**config.mk**
```make
export PLATFORM = ihp-sg13g2
export DESIGN_NAME = dma_bus_arbiter_flat
export DESIGN_NICKNAME = d
export VERILOG_FILES = /design/src/rtl/dma_bus_arbiter_pkg.sv /design/src/rtl/dma_bus_arbiter_if.sv /design/src/rtl/dma_bus_arbiter_watchdog.sv /design/src/rtl/dma_bus_arbiter.sv /design/src/flat_wrapper.sv
export SDC_FILE = /design/constraint.sdc
export NUM_CORES = 1
export LEC_CHECK = 0
export BUFFER_PORTS_ARGS = -buffer_cell sg13g2_buf_4
export CAP_MARGIN = 20
export CORE_AREA = 20 20 83 86
export CTS_CLUSTER_DIAMETER = 50
export DETAILED_ROUTE_END_ITERATION = 16
export DIE_AREA = 0 0 103 106
export PLACE_DENSITY = 0.46
export SLEW_MARGIN = 20
export SYNTH_ARGS = -nofsm -noshare
export SYNTH_HDL_FRONTEND = slang
export SYNTH_SLANG_ARGS = --single-unit
export TNS_END_PERCENT = 20
```
**constraint.sdc**
```tcl
create_clock -name CLK -period 1.7 [get_ports CLK]
set_input_delay 0.425 -clock CLK [delete_from_list [all_inputs] [get_ports CLK]]
set_output_delay 0.425 -clock CLK [all_outputs]
set_load 0.1 [all_outputs]
```
**src/rtl/dma_bus_arbiter_pkg.sv**
```systemverilog
// Shared types and constants for the CPU/DMA memory-bus arbiter.
package dma_bus_arbiter_pkg;

  typedef enum logic [2:0] {
    ST_IDLE    = 3'd0,
    ST_REQ     = 3'd1,
    ST_DRAIN   = 3'd2,
    ST_GRANT   = 3'd3,
    ST_RELEASE = 3'd4
  } arb_state_e;

  localparam int WD_CYCLES_DEFAULT = 64;
  localparam int WORD_SIZE         = 64;
  localparam int WD_CNT_W          = 10;

  // States in which a transfer is being negotiated or is in flight.
  function automatic logic is_active(input arb_state_e s);
    return (s == ST_REQ) || (s == ST_DRAIN) || (s == ST_GRANT);
  endfunction

endpackage

```
**src/rtl/dma_bus_arbiter_if.sv**
```systemverilog
// CPU / DMA engine handshake bundle; slave is the arbiter side, master the CPU+engine side.
interface dma_bus_arbiter_if;
  logic cpu_dma_start;
  logic cpu_bus_busy;
  logic BR;
  logic dma_interrupt;
  logic cmd;
  logic BG;
  logic cpu_stall;
  logic dma_done;
  logic dma_error;
  logic busy;

  modport slave (
    input  cpu_dma_start, cpu_bus_busy, BR, dma_interrupt,
    output cmd, BG, cpu_stall, dma_done, dma_error, busy
  );

  modport master (
    output cpu_dma_start, cpu_bus_busy, BR, dma_interrupt,
    input  cmd, BG, cpu_stall, dma_done, dma_error, busy
  );
endinterface

```
**src/rtl/dma_bus_arbiter_watchdog.sv**
```systemverilog
// Transfer watchdog: counts active cycles since request acceptance and flags expiry.
module dma_watchdog
  import dma_bus_arbiter_pkg::*;
#(
  parameter int WD_CYCLES = WD_CYCLES_DEFAULT
) (
  input  logic clk,
  input  logic rst_n,
  input  logic clear,
  input  logic run,
  output logic expired
);

  localparam logic [WD_CNT_W-1:0] LIMIT = WD_CNT_W'(WD_CYCLES - 1);

  logic [WD_CNT_W-1:0] count_r;

  // Active-cycle counter, restarted whenever a new request is accepted.
  always_ff @(posedge clk or negedge rst_n) begin
    if (!rst_n) begin
      count_r <= '0;
    end else if (clear) begin
      count_r <= '0;
    end else if (run) begin
      count_r <= count_r + 10'd1;
    end else begin
      count_r <= count_r;
    end
  end

  // Fires on the cycle whose edge would make the count reach WD_CYCLES.
  assign expired = run && (count_r == LIMIT);

endmodule

```
**src/rtl/dma_bus_arbiter.sv**
```systemverilog
// Shared-bus arbiter between CPU and DMA engine; optional watchdog under DMA_WATCHDOG_EN.
module dma_bus_arbiter
  import dma_bus_arbiter_pkg::*;
#(
  parameter int WD_CYCLES = WD_CYCLES_DEFAULT
) (
  input logic              CLK,
  input logic              reset_n,
  dma_bus_arbiter_if.slave bus
);

  arb_state_e state_r, next_s;
  logic       pending_r, pending_n;
  logic       expired_s;
  logic       cmd_r, bg_r, stall_r, done_r, busy_r;

  // Next-state and one-deep pending-request bookkeeping.
  always_comb begin
    next_s    = state_r;
    pending_n = pending_r;
    if ((state_r != ST_IDLE) && bus.cpu_dma_start) begin
      pending_n = 1'b1;
    end else begin
      pending_n = pending_r;
    end
    case (state_r)
      ST_IDLE: begin
        if (bus.cpu_dma_start || pending_r) begin
          next_s    = ST_REQ;
          pending_n = 1'b0;
        end else begin
          next_s = ST_IDLE;
        end
      end
      ST_REQ: begin
        if (expired_s)   next_s = ST_RELEASE;
        else if (bus.BR) next_s = ST_DRAIN;
        else             next_s = ST_REQ;
      end
      ST_DRAIN: begin
        if (expired_s)              next_s = ST_RELEASE;
        else if (!bus.cpu_bus_busy) next_s = ST_GRANT;
        else                        next_s = ST_DRAIN;
      end
      ST_GRANT: begin
        if (bus.dma_interrupt || expired_s) next_s = ST_RELEASE;
        else                                next_s = ST_GRANT;
      end
      ST_RELEASE: begin
        if (!bus.BR && !bus.dma_interrupt) next_s = ST_IDLE;
        else                               next_s = ST_RELEASE;
      end
      default: begin
        next_s    = ST_IDLE;
        pending_n = 1'b0;
      end
    endcase
  end

  // State register; outputs are decoded from the next state so they change with it.
  always_ff @(posedge CLK or negedge reset_n) begin
    if (!reset_n) begin
      state_r   <= ST_IDLE;
      pending_r <= 1'b0;
      cmd_r     <= 1'b0;
      bg_r      <= 1'b0;
      stall_r   <= 1'b0;
      done_r    <= 1'b0;
      busy_r    <= 1'b0;
    end else begin
      state_r   <= next_s;
      pending_r <= pending_n;
      cmd_r     <= is_active(next_s);
      bg_r      <= (next_s == ST_GRANT);
      stall_r   <= (next_s == ST_DRAIN) || (next_s == ST_GRANT) || (next_s == ST_RELEASE);
      done_r    <= (state_r == ST_RELEASE) && (next_s == ST_IDLE);
      busy_r    <= (next_s != ST_IDLE);
    end
  end

  assign bus.cmd       = cmd_r;
  assign bus.BG        = bg_r;
  assign bus.cpu_stall = stall_r;
  assign bus.dma_done  = done_r;
  assign bus.busy      = busy_r;

`ifdef DMA_WATCHDOG_EN
  logic accept_s, run_s, error_r;

  assign accept_s = (state_r == ST_IDLE) && (next_s == ST_REQ);
  assign run_s    = is_active(state_r);

  dma_watchdog #(.WD_CYCLES(WD_CYCLES)) u_wd (
    .clk     (CLK),
    .rst_n   (reset_n),
    .clear   (accept_s),
    .run     (run_s),
    .expired (expired_s)
  );

  // Sticky error: set by a watchdog abort, cleared by the next accepted request.
  always_ff @(posedge CLK or negedge reset_n) begin
    if (!reset_n) begin
      error_r <= 1'b0;
    end else if (expired_s) begin
      error_r <= 1'b1;
    end else if (accept_s) begin
      error_r <= 1'b0;
    end else begin
      error_r <= error_r;
    end
  end

  assign bus.dma_error = error_r;
`else
  assign expired_s     = 1'b0;
  assign bus.dma_error = 1'b0;
`endif

endmodule

```
**src/flat_wrapper.sv**
```systemverilog
// flat-port wrapper written by rule: the top's interface ports become plain ports
module dma_bus_arbiter_flat import dma_bus_arbiter_pkg::*;
#(
  parameter int WD_CYCLES = WD_CYCLES_DEFAULT
)
  (CLK, reset_n, bus_cpu_dma_start, bus_cpu_bus_busy, bus_BR, bus_dma_interrupt, bus_cmd, bus_BG, bus_cpu_stall, bus_dma_done, bus_dma_error, bus_busy);
  dma_bus_arbiter_if bus_i ();
  input logic CLK;
  input logic reset_n;
  input wire logic [$bits(bus_i.cpu_dma_start)-1:0] bus_cpu_dma_start;
  input wire logic [$bits(bus_i.cpu_bus_busy)-1:0] bus_cpu_bus_busy;
  input wire logic [$bits(bus_i.BR)-1:0] bus_BR;
  input wire logic [$bits(bus_i.dma_interrupt)-1:0] bus_dma_interrupt;
  output wire logic [$bits(bus_i.cmd)-1:0] bus_cmd;
  output wire logic [$bits(bus_i.BG)-1:0] bus_BG;
  output wire logic [$bits(bus_i.cpu_stall)-1:0] bus_cpu_stall;
  output wire logic [$bits(bus_i.dma_done)-1:0] bus_dma_done;
  output wire logic [$bits(bus_i.dma_error)-1:0] bus_dma_error;
  output wire logic [$bits(bus_i.busy)-1:0] bus_busy;
  assign bus_i.cpu_dma_start = bus_cpu_dma_start;
  assign bus_i.cpu_bus_busy = bus_cpu_bus_busy;
  assign bus_i.BR = bus_BR;
  assign bus_i.dma_interrupt = bus_dma_interrupt;
  assign bus_cmd = bus_i.cmd;
  assign bus_BG = bus_i.BG;
  assign bus_cpu_stall = bus_i.cpu_stall;
  assign bus_dma_done = bus_i.dma_done;
  assign bus_dma_error = bus_i.dma_error;
  assign bus_busy = bus_i.busy;
  dma_bus_arbiter #(.WD_CYCLES(WD_CYCLES)) u_core (.CLK(CLK), .reset_n(reset_n), .bus(bus_i));
endmodule
```
**ihp-sg13g2_excerpts/config.mk**
```make
# Some lines of ihp-sg13g2/config.mk
# A value set with ?= is a default, which the design's own settings replace.
export DONT_USE_CELLS += \
sg13g2_lgcp_1 \
sg13g2_sighold \
sg13g2_slgcp_1 \
sg13g2_dfrbp_2
export CORE_MARGIN ?= 17.5
export PLACE_DENSITY ?= 0.65
export MIN_ROUTING_LAYER    ?= Metal2
export MAX_ROUTING_LAYER    ?= Metal5
```
**ihp-sg13g2_excerpts/tech.lef**
```lef
# Some lines of ihp-sg13g2/lef/sg13g2_tech.lef
LAYER Metal2
  TYPE ROUTING ;
  DIRECTION VERTICAL ;
  PITCH 0.48 ;
  WIDTH 0.20 ;
END Metal2
LAYER Metal3
  TYPE ROUTING ;
  DIRECTION HORIZONTAL ;
  PITCH 0.42 ;
  WIDTH 0.20 ;
END Metal3
LAYER Metal4
  TYPE ROUTING ;
  DIRECTION VERTICAL ;
  PITCH 0.48 ;
  WIDTH 0.20 ;
END Metal4
LAYER Metal5
  TYPE ROUTING ;
  DIRECTION HORIZONTAL ;
  PITCH 0.42 ;
  WIDTH 0.20 ;
END Metal5
# Some lines of ihp-sg13g2/lef/sg13g2_stdcell.lef
SITE CoreSite
  CLASS CORE ;
  SIZE 0.48 BY 3.78 ;
END CoreSite
```
**ihp-sg13g2_excerpts/setRC.tcl**
```tcl
# Some lines of ihp-sg13g2/setRC.tcl
# Resistance in kohm and capacitance in pF, per um of wire. Final timing uses extracted values instead.
set_layer_rc -layer Metal2 -resistance 2.53519E-03 -capacitance 1.69121E-04
set_layer_rc -layer Metal3 -resistance 1.54329E-03 -capacitance 1.82832E-04
set_layer_rc -layer Metal4 -resistance 6.31424E-04 -capacitance 1.66454E-04
set_layer_rc -layer Metal5 -resistance 6.84051E-04 -capacitance 8.57431E-05
set_wire_rc -signal -resistance 2.07259E-03 -capacitance 1.73072E-04
set_wire_rc -clock -resistance 2.48603E-03 -capacitance 1.44812E-04
```
**ihp-sg13g2_excerpts/cells.lib**
```liberty
/* Excerpt of the cell library that the flow read, with its values unchanged. Cells: for some kinds
   of gate, the type with the most instances after synthesis of the first run. It also covers part
   of the worst setup path after layout of the first run. Some of that path's arcs have their delay
   table, in full. The other tables are samples, cut to their first index points. Other cells,
   attributes and tables are omitted. */
/* ihp-sg13g2/lib/sg13g2_stdcell_typ_1p20V_25C.lib */
library (sg13g2_stdcell_typ_1p20V_25C) {
  delay_model : table_lookup;
  capacitive_load_unit (1,pf);
  leakage_power_unit : "1pW";
  time_unit : "1ns";
  voltage_unit : "1V";
  nom_temperature : 25;
  nom_voltage : 1.2;
  operating_conditions (sg13g2_stdcell_typ_1p20V_25C) {
    process : 1;
    temperature : 25;
    voltage : 1.2;
  }
  power_lut_template (POWER_7x7ds1) {
    variable_1 : input_transition_time;
    variable_2 : total_output_net_capacitance;
  }
  lu_table_template (TIMING_DELAY_7x7ds1) {
    variable_1 : input_net_transition;
    variable_2 : total_output_net_capacitance;
  }
  power_lut_template (passive_POWER_7x1ds1) {
    variable_1 : input_transition_time;
  }
  cell (sg13g2_a21oi_1) {
    area : 9.072;
    cell_leakage_power : 114.477;
    pin (Y) {
      direction : "output";
      function : "!((A1*A2)+B1)";
      max_capacitance : 0.3;
      internal_power () {
        related_pin : "B1";
        rise_power (POWER_7x7ds1) {
          index_1 ("0.0186, 0.0966, 0.174");
          index_2 ("0.001, 0.0234, 0.039");
          values ( \
            "0.00220478, 0.00264468, 0.0026041", \
            "0.00214634, 0.00240001, 0.00244723", \
            "0.00229774, 0.00232475, 0.00238325" \
          );
        }
      }
    }
    pin (A1) {
      direction : "input";
      capacitance : 0.00301392;
    }
    pin (A2) {
      direction : "input";
      capacitance : 0.00304949;
    }
    pin (B1) {
      direction : "input";
      capacitance : 0.00287829;
    }
  }
  cell (sg13g2_buf_4) {
    area : 14.5152;
    pin (X) {
      direction : "output";
      function : "A";
      max_capacitance : 1.2;
      timing () {
        related_pin : "A";
        timing_sense : positive_unate;
        timing_type : combinational;
        cell_rise (TIMING_DELAY_7x7ds1) {
          index_1 ("0.0186, 0.0966, 0.174, 0.3294, 0.6408, 1.263, 2.5074");
          index_2 ("0.001, 0.0936, 0.156, 0.2592, 0.432, 0.72, 1.2");
          values ( \
            "0.0708627, 0.146472, 0.190494, 0.262318, 0.382614, 0.582578, 0.915767", \
            "0.112562, 0.189354, 0.233147, 0.305124, 0.425221, 0.625319, 0.958699", \
            "0.142069, 0.221334, 0.264958, 0.336668, 0.456993, 0.657009, 0.989728", \
            "0.186016, 0.270647, 0.313167, 0.384914, 0.504516, 0.704125, 1.03711", \
            "0.250398, 0.343617, 0.387176, 0.458528, 0.576566, 0.774763, 1.10751", \
            "0.343592, 0.452729, 0.497676, 0.567669, 0.685707, 0.882699, 1.21466", \
            "0.476174, 0.609273, 0.659483, 0.731131, 0.84833, 1.04444, 1.3752" \
          );
        }
      }
    }
    pin (A) {
      direction : "input";
      capacitance : 0.00370215;
    }
  }
  cell (sg13g2_dfrbpq_1) {
    area : 48.9888;
    cell_leakage_power : 510.516;
    pin (Q) {
      direction : "output";
      function : "IQ";
      max_capacitance : 0.3;
      timing () {
        related_pin : "CLK";
        timing_sense : non_unate;
        timing_type : rising_edge;
        cell_rise (TIMING_DELAY_7x7ds1) {
          index_1 ("0.0186, 0.0966, 0.174, 0.3294, 0.6408, 1.263, 2.5074");
          index_2 ("0.001, 0.0234, 0.039, 0.0648, 0.108, 0.18, 0.3");
          values ( \
            "0.156312, 0.221556, 0.264872, 0.336742, 0.456284, 0.655461, 0.98727", \
            "0.193883, 0.259702, 0.303134, 0.374646, 0.494267, 0.693571, 1.02603", \
            "0.219552, 0.28525, 0.328671, 0.400172, 0.519756, 0.718981, 1.05283", \
            "0.258003, 0.323679, 0.367198, 0.438686, 0.558207, 0.75734, 1.0894", \
            "0.313349, 0.378983, 0.422406, 0.494019, 0.613563, 0.812697, 1.14462", \
            "0.389671, 0.455303, 0.498808, 0.570266, 0.689911, 0.889149, 1.22102", \
            "0.492522, 0.55849, 0.601935, 0.673454, 0.793027, 0.992345, 1.32417" \
          );
        }
      }
    }
    pin (CLK) {
      direction : "input";
      capacitance : 0.00276968;
      internal_power () {
        rise_power (passive_POWER_7x1ds1) {
          index_1 ("0.0186, 0.0966");
          values ( \
            "0.0110468, 0.0106605" \
          );
        }
      }
    }
    pin (D) {
      direction : "input";
      capacitance : 0.00141962;
    }
    pin (RESET_B) {
      direction : "input";
      capacitance : 0.00508666;
    }
    ff (IQ,IQN) {
      clear : "RESET_B'";
      clocked_on : "CLK";
      next_state : "D";
    }
  }
  cell (sg13g2_nand2_1) {
    area : 7.2576;
    cell_leakage_power : 81.2456;
    pin (Y) {
      direction : "output";
      function : "!(A*B)";
      max_capacitance : 0.3;
    }
    pin (A) {
      direction : "input";
      capacitance : 0.00288593;
    }
    pin (B) {
      direction : "input";
      capacitance : 0.00297812;
    }
  }
  cell (sg13g2_o21ai_1) {
    area : 9.072;
    cell_leakage_power : 126.64;
    pin (Y) {
      direction : "output";
      function : "!((A1+A2)*B1)";
      max_capacitance : 0.3;
    }
    pin (A1) {
      direction : "input";
      capacitance : 0.00337155;
    }
    pin (A2) {
      direction : "input";
      capacitance : 0.0033406;
    }
    pin (B1) {
      direction : "input";
      capacitance : 0.00320963;
    }
  }
}
```
Cells and area after synthesis of the first run, for the excerpt's cell types
- cells by type (library cell ; count ; area (sq um)):
    dfrbpq_1 ; 9 ; 440.9
    a21oi_1 ; 3 ; 27.2
    o21ai_1 ; 3 ; 27.2
    nand2_1 ; 3 ; 21.8
    other types (15) ; 18 ; 186.9
    total ; 36 ; 704.0

Worst setup path after layout of the first run, arc by arc
With extracted wires. A load is pins plus wire; the timer also models wire resistance, so a delay can differ from the table's value at that load.
- path type: register -> output
- launch clock arrival: 0.1578 ns
- arc by arc (library cell ; timing arc ; edges ; wire delay to the input (ns) ; input transition (ns) ; fanout ; load capacitance (pF) ; cell delay (ns)):
    dfrbpq_1 ; CLK to Q ; rise to rise ; 0.0000 ; 0.0559 ; 1 ; 0.0064 ; 0.1900
    buf_4 ; A to X ; rise to rise ; 0.0001 ; 0.0366 ; 1 ; 0.1040 ; 0.1628
- arrival: 0.5121 ns
- data required time: 1.2750 ns
- setup slack: 0.7629 ns

==> run summary, run 1 <==
Routed Wire Length: 1260 um
FMAX: 1070 MHz
core outline area: 3770 sq um
Max Clock Skew: 0.00322 ns
clock sinks: 9
DRC violations left: 0
share of cells above drive strength 1: 33.3%
synth top area cells: dfrbpq_1, a21oi_1, o21ai_1
Ports: 12
TritonCTS buffer count: 3
PortBufs: 10
critical path class: register to primary output
critical-path cell with the highest stage delay: dfrbpq_1
Synthesis Warnings: 1
Critical Path Start: u_core.bus.busy
Seq/Total Area, Yosys: 62.6%
syn avg cell area: 19.6 sq um
sequential cell fraction of total power: 52.6%
Worst Path Arrival: 0.51 ns
Die Wd: 103 um
H-tree depth: 1
vias in the first global route: 335
Pins Over Slew Limit: 0
routed len/inst: 24.6 um
CP Max Fanout: 1
Worst setup SP type: register
WL Metal4: 0 um
Worst-Skew Late Latency: 0.16 ns
Area Overhead vs Synth: 26.3%
Synth Cell Area: 704 sq um
Post-Synthesis Cells: 36
Resized cells post-CTS: 0
critical-path cell list: buf_4
Clk pwr share: 9.9%
CP max stage delay: 0.19 ns
Switch Pwr: 0.294 mW
filler cell count: 270
Clock Root Buffer: buf_2
count leader, synth: dfrbpq_1
max-fanout violation count: 0
Synth Flop Type: dfrbpq_1
Synth top area share: 62.6%
P_leak: 183 nW
Simple-Gate Fraction of Synth Area: 25.5%
main combinational cell family by area after synthesis: simple AND/OR/NAND/NOR gates
Worst-Margin Slew: 0.215 ns
Post-CTS Repair Setup Buffers: 0
flops & latches, synth: 9
ANT nets after route: 0
Ant. Diodes: 0
CTS tree: built
Reg-to-Reg Start: u_core.state_r[2]
hold_sp: u_core.state_r[2]
Final #Nets: 58
RSZ-0062 raised after global routing: no
VDD IR-drop max: 0.0152 V
DR pass1 iterations: 2
Power Internal: 0.542 mW
Critical Path RT: 1.27 ns
max cap viols: 0
Buf/Inv on CP: 1
post-synthesis xor/xnor area fraction: 0%
vias: 292
Std-Cell Rows: 16
# setup viols final: 0
status: complete, no violations
dpl hpwl: 998 um
post-synthesis compound-gate area fraction: 9.79%
Tcrit/Tclk final: 55.1%
WL Metal2: 517 um
Die H: 106 um
pwr dens: 940 nW/um^2
multiplexer share of the synthesized area: 0%
synth cell count leaders: dfrbpq_1, a21oi_1, nand2_1, nor2_1, o21ai_1
gr ovfl total: 0
initial DRC count: 43
Clk pin slew, worst setup/hold paths: 0.06 ns
Critical Path End Type: primary output
initial core utilization: 18.7%
Power Total: 0.836 mW
Tmin final: 0.937 ns
combinational share of power: 37.5%
GRT Resource Usage Total: 1.86%
Slew headroom: 91.4%
Hold WC Path Type: register to register
largest net degree at the start of global routing: 9
Net Sw Frac: 35.2%
first-pass GRT wire length: 2010 um
CTS hold repair buffers: 0
die area: 10900 sq um
clk buf depth: 2
setup TNS: 0 ns
post-synth net total: 42
Metal3 wire length: 740 um
Via density: 5.73
initial antenna violation count: 0
GP Congestion: 0.487
synth unique cells: 19
Fin. Hold Viols: 0
post-synth top area cell: dfrbpq_1
CP top delay family: flip-flops
Tapcell Cnt: 0
==> power by group through the flow <==
stage / Combinational [mW] / Sequential (mW) / Clock (mW)
CTS: 0.317 / 0.440 / 0.0854
global route: 0.338 / 0.448 / 0.0952
finish: 0.314 / 0.440 / 0.0825
global placement: 0.318 / 0.447 / 0
detailed placement: 0.316 / 0.445 / 0
floorplan: 0.101 / 0.569 / 0
==> state kept, by name (all words and copies together), names as in the netlist <==
name                  count
u_core.state_r            3
u_core.bus.BG             1
u_core.bus.busy           1
u_core.bus.cmd            1
u_core.bus.cpu_stall      1
u_core.bus.dma_done       1
u_core.pending_r          1
==> cell type report <==
cell class              instances  area, sq um  area share (%)
multi-input cells              25          249            28.0
clock inverters                 1         5.44           0.612
tie cells                       1         7.26           0.816
repair buffers                 12          160            18.0
clock buffers                   3         27.2            3.06
flip-flops and latches          9          441            49.6
==> final timing paths <==
check / slack, ns / cells past startpoint / endpoint
setup reg to reg: 0.93 / 4 / u_core.state_r[0]
setup / recovery: 0.76 / 1 / bus_busy
min in group asynchronous: 0.43 / 1 / u_core.pending_r
hold / removal: 0.29 / 1 / u_core.state_r[1]
hold reg to reg: 0.29 / 1 / u_core.state_r[1]
max in group asynchronous: 0.99 / 2 / u_core.state_r[2]
==> kinds of logic (layout without fill, tap and decap cells) <==
family | after synthesis | in the layout
buf+inv | 1 | 16
other cells | 1 | 1
compound gates | 7 | 7
flops | 9 | 9
simple gates | 18 | 18
==> layout by cell type, fill, tap and decap left out <==
| master | instances |
|---|---|
| nor2_2 | 1 |
| and2_1 | 1 |
| buf_2 | 3 |
| nand2_1 | 3 |
| a21oi_1 | 3 |
| a221oi_1 | 1 |
| nor2b_1 | 1 |
| dfrbpq_1 | 9 |
| inv_1 | 1 |
| nor2_1 | 3 |
| or2_1 | 1 |
| o21ai_1 | 3 |
| nand3b_1 | 2 |
| or2_2 | 1 |
| buf_4 | 10 |
| nor3_2 | 1 |
| nand2b_2 | 1 |
| buf_1 | 2 |
| tielo | 1 |
| nand3_1 | 1 |
| nand2b_1 | 1 |
| or3_1 | 1 |
==> routing by layer <==
metal	vias up	part of all wire, %	GRT usage [%]
Metal1	157	-	-
Metal2	135	41	3.86
Metal3	0	59	3.59
Metal4	0	0	0
Metal5	-	0	0
==> metrics by stage <==
| step | util [%] | worst slack, ns | cell area, sq um | instances | hold WS (ns) |
|---|---|---|---|---|---|
| after floorplan | - | 0.850 | 704 | 36 | 0.293 |
| after global placement | 22.7 | 0.788 | 856 | 47 | 0.281 |
| after detailed placement | 22.7 | 0.794 | 856 | 47 | 0.273 |
| after CTS | 23.6 | 0.745 | 889 | 51 | 0.288 |
| after global routing | 23.6 | 0.718 | 889 | 51 | 0.305 |
| final | 23.6 | 0.763 | 889 | 51 | 0.287 |
Note: power is estimated with default switching activity, not from simulation.
==> inputs of run 2 (changes only) <==
PLACE_DENSITY = 0.47   (was 0.46)
clock period = 0.85 ns   (was 1.7 ns; I/O delays follow)
==> run summary, run 2 (synthesized netlist as in run 1, its figures left out) <==
status: complete, no violations (unchanged)
critical-path cell list: buf_4 (unchanged)
Clk pin slew, worst setup/hold paths: 0.06 ns (about the same)
critical path class: register to primary output (unchanged)
vias in the first global route: 330 (was 335)
pwr dens: 1870 nW/um^2 (was 940 nW/um^2)
Die H: 106 um (unchanged)
placed cells: 47 (unchanged)
Metal4 usage: 0% (unchanged)
Routed Wire Length: 1260 um (unchanged)
Critical Path End Type: primary output (unchanged)
CP top delay family: flip-flops (unchanged)
routed len/inst: 24.6 um (unchanged)
Final #Nets: 58 (unchanged)
# setup viols final: 0 (unchanged)
PortBufs: 10 (unchanged)
CTS hold repair buffers: 0 (unchanged)
P_leak: 181 nW (was 183 nW)
dpl hpwl: 1000 um (was 998 um)
Ant. Diodes: 0 (unchanged)
Cell Count, Final, Fillers Out: 51 (unchanged)
share of cells above drive strength 1: 35.3% (was 33.3%)
Clock Root Buffer: buf_2 (unchanged)
Std-Cell Rows: 16 (unchanged)
Post-CTS Repair Setup Buffers: 0 (unchanged)
Max Clock Skew: 0.00641 ns (was 0.00322 ns)
RSZ-0062 raised after global routing: no (unchanged)
busiest layer in global routing: Metal2 (unchanged)
initial antenna violation count: 0 (unchanged)
Area Overhead vs Synth: 26.5% (was 26.3%)
TritonCTS buffer count: 3 (unchanged)
GP Congestion: 0.474 (was 0.487)
max cap viols: 0 (unchanged)
most common library cell in the layout ignoring fill and taps: buf_4 (unchanged)
Via density: 5.63 (was 5.73)
Worst Path Arrival: 0.51 ns (about the same)
Ports: 12 (unchanged)
max reg flops: 3 (unchanged)
dpl ws: 0.147 ns (was 0.794 ns)
Tapcell Cnt: 0 (unchanged)
CTS tree: built (unchanged)
max-fanout violation count: 0 (unchanged)
die area: 10900 sq um (unchanged)
Resized cells post-CTS: 0 (unchanged)
most frequent cells in the layout: buf_4, dfrbpq_1, buf_2 (was buf_4, dfrbpq_1)
Largest Register: u_core.state_r (unchanged)
Tmin final: 0.718 ns
CP max stage delay: 0.19 ns (about the same)
filler cell count: 276 (was 270)
DR pass1 iterations: 2 (unchanged)
GRT Metal3 Usage: 2.76% (was 3.59%)
FMAX: 1390 MHz
GRT Metal2 Usage: 5.10% (was 3.86%)
design area: 891 sq um (was 889 sq um)
critical-path cell with the highest stage delay: dfrbpq_1 (unchanged)
largest net degree at the start of global routing: 9 (unchanged)
Placed Area: 858 sq um (was 856 sq um)
VDD IR-drop max: 0.00426 V (was 0.0152 V)
clock sinks: 9 (unchanged)
H-tree depth: 1 (unchanged)
post-route setup slack: 0.132 ns (was 0.763 ns)
DRC violations left: 0 (unchanged)
setup TNS: 0 ns (unchanged)
Pins Over Slew Limit: 0 (unchanged)
Die Wd: 103 um (unchanged)
core outline area: 3770 sq um (unchanged)
Critical Path RT: 0.64 ns (was 1.27 ns)
GRT Resource Usage Total: 1.88% (was 1.86%)
CP Max Fanout: 1 (unchanged)
Worst-Margin Slew: 0.144 ns (was 0.215 ns)
Tcrit/Tclk final: 84.5%
ANT nets after route: 0 (unchanged)
initial core utilization: 18.7% (unchanged)
Buf/Inv on CP: 1 (unchanged)
gr ovfl total: 0 (unchanged)
Fin. Hold Viols: 0 (unchanged)
Hold WC Path Type: input pin to async pin (was register to register)
initial DRC count: 27 (was 43)
vias: 287 (was 292)
Worst-Skew Late Latency: 0.16 ns (about the same)
Worst setup SP type: register (unchanged)
first-pass GRT wire length: 2070 um (was 2010 um)
Slew headroom: 94.3% (was 91.4%)
clk buf depth: 2 (unchanged)
[run 2: cell types whose count changed in the layout (fill, tap and decap cells not counted)]
cell / previous run / this run
buf_1: 2 / 1
buf_2: 3 / 4
[run 2: area by class of cell]
| type | count | area, sq um | area share (%) |
|---|---|---|---|
| clock buffers | 3 | 27.2 | 3.05 |
| repair buffers | 12 | 161 | 18.1 |
| flip-flops and latches | 9 | 441 | 49.5 |
| clock inverters | 1 | 5.44 | 0.611 |
| tie cells | 1 | 7.26 | 0.815 |
| multi-input cells | 25 | 249 | 27.9 |
[run 2: layer usage]
layer | share of wire, % | wire length [um]
Metal3 | 45 | 560
Metal4 | 0 | 0
Metal2 | 55 | 697
Metal5 | 0 | 0
[run 2: worst paths after layout]
path | start | endpoint | slack (ns) | cells past startpoint
setup / recovery | u_core.bus.busy | bus_busy | 0.13 | 1
hold / removal | reset_n | u_core.bus.dma_done | 0.22 | 1
setup reg to reg | u_core.state_r[1] | u_core.bus.cpu_stall | 0.14 | 3
hold reg to reg | u_core.pending_r | u_core.pending_r | 0.33 | 2
max in group asynchronous | reset_n | u_core.state_r[0] | 0.43 | 2
min in group CLK | bus_BR | u_core.state_r[1] | 0.25 | 3
[run 2: where the power goes]
group	switching (mW)	internal, mW	total (mW)
sequential	0.0875	0.796	0.883
clock	0.0895	0.0736	0.163
combinational	0.408	0.214	0.622
[run 2: metrics by stage]
stage | power (mW) | utilization (%) | hold WS, ns
2_1_floorplan | 1.34 | - | 0.293
3_3_place_gp | 1.53 | 22.7 | 0.313
4_1_cts | 1.69 | 23.6 | 0.215
5_1_grt | 1.76 | 23.6 | 0.200
6_report | 1.67 | 23.6 | 0.219
3_5_place_dp | 1.52 | 22.7 | 0.314
